File: config.mk
export PLATFORM = ihp-sg13g2
export DESIGN_NAME = vector_store_unit
export DESIGN_NICKNAME = d
export VERILOG_FILES = /design/src/rtl/vec_pkg.sv /design/src/rtl/vector_store_unit.sv
export SDC_FILE = /design/constraint.sdc
export NUM_CORES = 2
export LEC_CHECK = 0
export BUFFER_PORTS_ARGS = -buffer_cell sg13g2_buf_2
export CAP_MARGIN = 20
export CORE_MARGIN = 20
export CORE_UTILIZATION = 56
export DETAILED_ROUTE_END_ITERATION = 12
export GPL_TIMING_DRIVEN = 0
export PLACE_DENSITY_LB_ADDON = 0.15
export SYNTH_ARGS = -nofsm -noshare
export SYNTH_HDL_FRONTEND = slang
export SYNTH_SLANG_ARGS = --single-unit
File: constraint.sdc
create_clock -name clk -period 13.7 [get_ports clk]
set_clock_uncertainty 0.2 [all_clocks]
set_input_delay 2.055 -clock clk [delete_from_list [all_inputs] [get_ports clk]]
set_output_delay 2.055 -clock clk [all_outputs]
set_load 0.1 [all_outputs]
File: src/rtl/vec_pkg.sv
// Shared vector-unit types and constants, used by the vector store path
// (and by the future vector load unit).
package vec_pkg;

   localparam int unsigned VLEN   = 512;
   localparam int unsigned WORD_W = 32;
   localparam int unsigned ADDR_W = 9;
   localparam int unsigned NWORDS = VLEN / WORD_W;
   localparam int unsigned CNT_W  = $clog2(NWORDS);

   typedef logic [VLEN-1:0]   vec_t;
   typedef logic [WORD_W-1:0] word_t;
   typedef logic [ADDR_W-1:0] addr_t;
   typedef logic [CNT_W-1:0]  cnt_t;
   typedef logic [NWORDS-1:0] mask_t;

   typedef enum logic [1:0] {
      ST_IDLE,
      ST_STORE,
      ST_DONE
   } st_state_e;

endpackage : vec_pkg

File: src/rtl/vector_store_unit.sv
// Serialises one captured 512-bit vector into 16 consecutive 32-bit memory writes.
// Optional per-word write mask enabled by defining VSTORE_MASK_EN.
module vector_store_unit
   import vec_pkg::*;
(
   input  logic              clk,
   input  logic              rst,
   input  logic              start,
   input  logic [VLEN-1:0]   src_vec,
   input  logic [ADDR_W-1:0] base_addr,
`ifdef VSTORE_MASK_EN
   input  logic [NWORDS-1:0] word_mask,
`endif
   input  logic              mem_ready,
   output logic [ADDR_W-1:0] mem_addr,
   output logic [WORD_W-1:0] mem_data,
   output logic              mem_we,
   output logic              busy,
   output logic              done
);

   st_state_e state_q, state_d;
   vec_t      cap_q,   cap_d;
   addr_t     addr_q,  addr_d;
   cnt_t      cnt_q,   cnt_d;
   mask_t     mask_q,  mask_d;
   logic      mem_we_q, mem_we_d;
   logic      busy_q,   busy_d;
   logic      done_q,   done_d;
   logic      advance;

   always_ff @(posedge clk or posedge rst) begin
      if (rst) begin
         state_q  <= ST_IDLE;
         cap_q    <= '0;
         addr_q   <= '0;
         cnt_q    <= '0;
         mask_q   <= '0;
         mem_we_q <= 1'b0;
         busy_q   <= 1'b0;
         done_q   <= 1'b0;
      end else begin
         state_q  <= state_d;
         cap_q    <= cap_d;
         addr_q   <= addr_d;
         cnt_q    <= cnt_d;
         mask_q   <= mask_d;
         mem_we_q <= mem_we_d;
         busy_q   <= busy_d;
         done_q   <= done_d;
      end
   end

   // A masked slot never waits for the memory; it just burns its cycle.
   assign advance = mem_ready || !mask_q[0];

   always_comb begin
      state_d = state_q;
      cap_d   = cap_q;
      addr_d  = addr_q;
      cnt_d   = cnt_q;
      mask_d  = mask_q;

      unique case (state_q)
         ST_IDLE: begin
            if (start) begin
               state_d = ST_STORE;
               cap_d   = src_vec;
               addr_d  = base_addr;
               cnt_d   = '0;
`ifdef VSTORE_MASK_EN
               mask_d  = word_mask;
`else
               mask_d  = '1;
`endif
            end
         end
         ST_STORE: begin
            // Last word keeps address/data so the bus holds its final value.
            if (advance) begin
               if (cnt_q == CNT_W'(NWORDS - 1)) begin
                  state_d = ST_DONE;
               end else begin
                  cap_d  = cap_q >> WORD_W;
                  addr_d = addr_q + ADDR_W'(1);
                  cnt_d  = cnt_q + CNT_W'(1);
                  mask_d = mask_q >> 1;
               end
            end
         end
         ST_DONE: begin
            state_d = ST_IDLE;
         end
         default: begin
            state_d = ST_IDLE;
         end
      endcase

      mem_we_d = (state_d == ST_STORE) && mask_d[0];
      busy_d   = (state_d == ST_STORE);
      done_d   = (state_d == ST_DONE);
   end

   assign mem_addr = addr_q;
   assign mem_data = cap_q[WORD_W-1:0];
   assign mem_we   = mem_we_q;
   assign busy     = busy_q;
   assign done     = done_q;

endmodule : vector_store_unit

==> impl_metrics.toml <==
[worst_setup_path]
critPathArrivalTime_ns = 3.52
timing.rr.end = "cap_q[198]"
cp-start-kind = "primary input"
cp-startpoint = "rst"
reg2reg_depth = 8
setup.worst_path.end = "cap_q[461]"
critPathKind = "primary input to asynchronous set/reset pin"
cp-end-kind = "asynchronous set/reset pin"
cp_max_fo = 8
rr_startpoint = "done"
crit_required_ns = 13.63
r2r_setup_slack_ns = 11.61

[clock_tree]
cts_tree = "built"
cts_buffer_depth = 3
path_clk_slew_ns = 0.02
cts_root_buffer = "buf_16"
postCtsSetupRepairBufs = 0
clk-insertion-delay-late_ns = 0.32
clkSinkCount = 544
ctsResizeCount = 0
cts_htree_levels = 4
holdBufCountCts = 0
numCtsBuffers = 85

[die]
io_pins = 569
chipWidth_um = 335
rows = 77
dieArea_mm2 = 0.112
die_h_um = 335
n_tap_cell = 0
core_area_mm2 = 0.0858
initial_core_util = 0.568

[cells_and_area]
antennaDiodeCount = 0
nets = 3314
drive_gt1_frac = 0.265
seqCellArea_mm2 = 0.0266
fillCellCount = 3637
area_growth_pct = 22.7
multi_input_area_mm2 = 0.0189

[pwr]
p_comb_frac = 0.378
peakVddDrop_mv = 3.57
p_int_w = 0.00580
powerDensity_mw_per_mm2 = 129
p_switching_w = 0.00190
swShare = 0.246
leakage_nw = 2160
p_clk_frac = 0.198
pwr-share-seq = 0.424

[route]
vias = 17900
postRouteAntennaNets = 0
wl_per_cell_um = 41.0
firstDrtPassIters = 5
vias_per_cell = 6.38
wl_um = 115000
drt_iter0_markers = 1031
drcViolationCount = 0

[placed_design]
gp_congestion = 0.600
hpwlAfterDp_um = 95800
portBuffers = 568
place_ws_ns = 9.80

[yosys]
yosysMostFrequentCell = "mux2_1"
synth_warnings = 1
synth_top_area_cell = "dfrbpq_1"
synth_ff_type = "dfrbpq_1"
synth_area_leaders = "dfrbpq_1 55%, mux2_1 35%, buf_16 3.1%, o21ai_1 1.6%, buf_1 1.4%"
ys_types = 28
synth_top_cell_area_share = 0.547
synth_seq_area_share = 0.547
syn-instance-count = 1926
synth_area_mm2 = 0.0488
synth_common_cells = "931 x mux2_1, 544 x dfrbpq_1, 93 x buf_1"
ys_ff_latch = 544
synth_nets = 2451
synth.avg_cell_area_um2 = 25.3

[timing]
whs_ns = 0.0901
finalHoldViolCount = 0
max_freq_mhz = 279
rsz0062_at_grt = "no"
slew_violations = 0
final.min_clock_period_ns = 3.58
finalCritPeriodShare = 0.262
tightest_slew_ns = 0.355
final.setup.worst_slack_ns = 10.12
setup_viol = 0
maxSlewHeadroom = 0.858
drv_fanout = 1

[min_path]
min_path_cells = 2
hold_path_class = "flip-flop to flip-flop"

[global_routing]
grt_pass1_wl_um = 162000
grt_pass1_vias = 19300
grt_max_degree = 17
grt.total_usage = 0.130
gr-total-overflow = 0
antenna_found_initial = 0

[job]
drv_cap = 0

[outcome]
violations = "max-fanout violations"
outcome = "finished, violations left"
[logic make-up after synthesis]
| logic type | Yosys count | synth area share |
|---|---|---|
| DFF | 544 | 0.547 |
| AOI/OAI and AO/OA | 117 | 0.0230 |
| buffers and inverters | 228 | 0.0667 |
| and+or+nand+nor | 106 | 0.0173 |
| muxes | 931 | 0.346 |
[cell usage in the layout (no fill, tap or decap), drive strengths merged]
cell type / n
a21o: 3
a21oi: 2
a221oi: 1
a22oi: 24
and2: 2
and3: 1
and4: 1
buf: 1043
dfrbpq: 544
inv: 58
mux2: 931
nand2: 74
nand2b: 6
nand3: 5
nand3b: 1
nand4: 3
nor2: 5
nor2b: 2
nor3: 2
nor4: 1
o21ai: 87
or2: 2
or3: 1
[how the worst min path moves through the flow]
stage                     startpoint          to  slack (ns)
after global placement      cnt_q[3]        done        0.07
after detailed placement    cnt_q[3]        done        0.08
after CTS                 mask_q[11]  mask_q[11]        0.09
final                     mask_q[11]  mask_q[11]        0.09
after global routing      mask_q[12]  mask_q[12]        0.10
after floorplan             cnt_q[3]        done        0.07
[registers in the layout, indices dropped and copies added, names as in the netlist]
name,flops
cap_q,512
mem_we,1
cnt_q,4
done,1
state_q,1
mem_addr,9
mask_q,16
[through the flow]
| step | utilization | total power [W] | area (µm²) | setup TNS (ns) | cells |
|---|---|---|---|---|---|
| final | 0.697 | 0.00770 | 59800 | 0 | 2799 |
| after global routing | 0.697 | 0.00798 | 59800 | 0 | 2799 |
| after CTS | 0.697 | 0.00771 | 59800 | 0 | 2799 |
| after detailed placement | 0.646 | 0.00618 | 55400 | 0 | 2702 |
| after global placement | 0.629 | 0.00611 | 53900 | -561.15 | 2494 |
| after floorplan | - | 0.00562 | 48800 | 0 | 1926 |
[power by group through the flow]
stage	Clock, W	Sequential (W)	Combinational (W)
finish	0.00152	0.00327	0.00291
global route	0.00158	0.00331	0.00308
CTS	0.00153	0.00327	0.00291
detailed placement	0	0.00329	0.00289
global placement	0	0.00338	0.00273
floorplan	0	0.00332	0.00230
[critical path: stages]
cell	delay [ns]
buf_2	0.06
inv_1	0.10
buf_1	0.22
buf_1	0.27
buf_1	0.27
buf_1	0.27
buf_1	0.27
[cell type report]
cell class / instances / area share
Clock buffer: 97 / 0.0735
Timing Repair Buffer: 776 / 0.111
Inverter: 58 / 0.00528
Buffer: 170 / 0.0491
Sequential cell: 544 / 0.445
Multi-Input combinational cell: 1154 / 0.315
[per-layer routing]
metal   part of all wire  wire length [µm]  GRT usage
Metal2              0.55             62600      0.330
Metal3              0.43             49600      0.200
Metal4             0.023              2590    0.00300
Metal5                 0                 0          0
(Power assumes the default switching activity.)
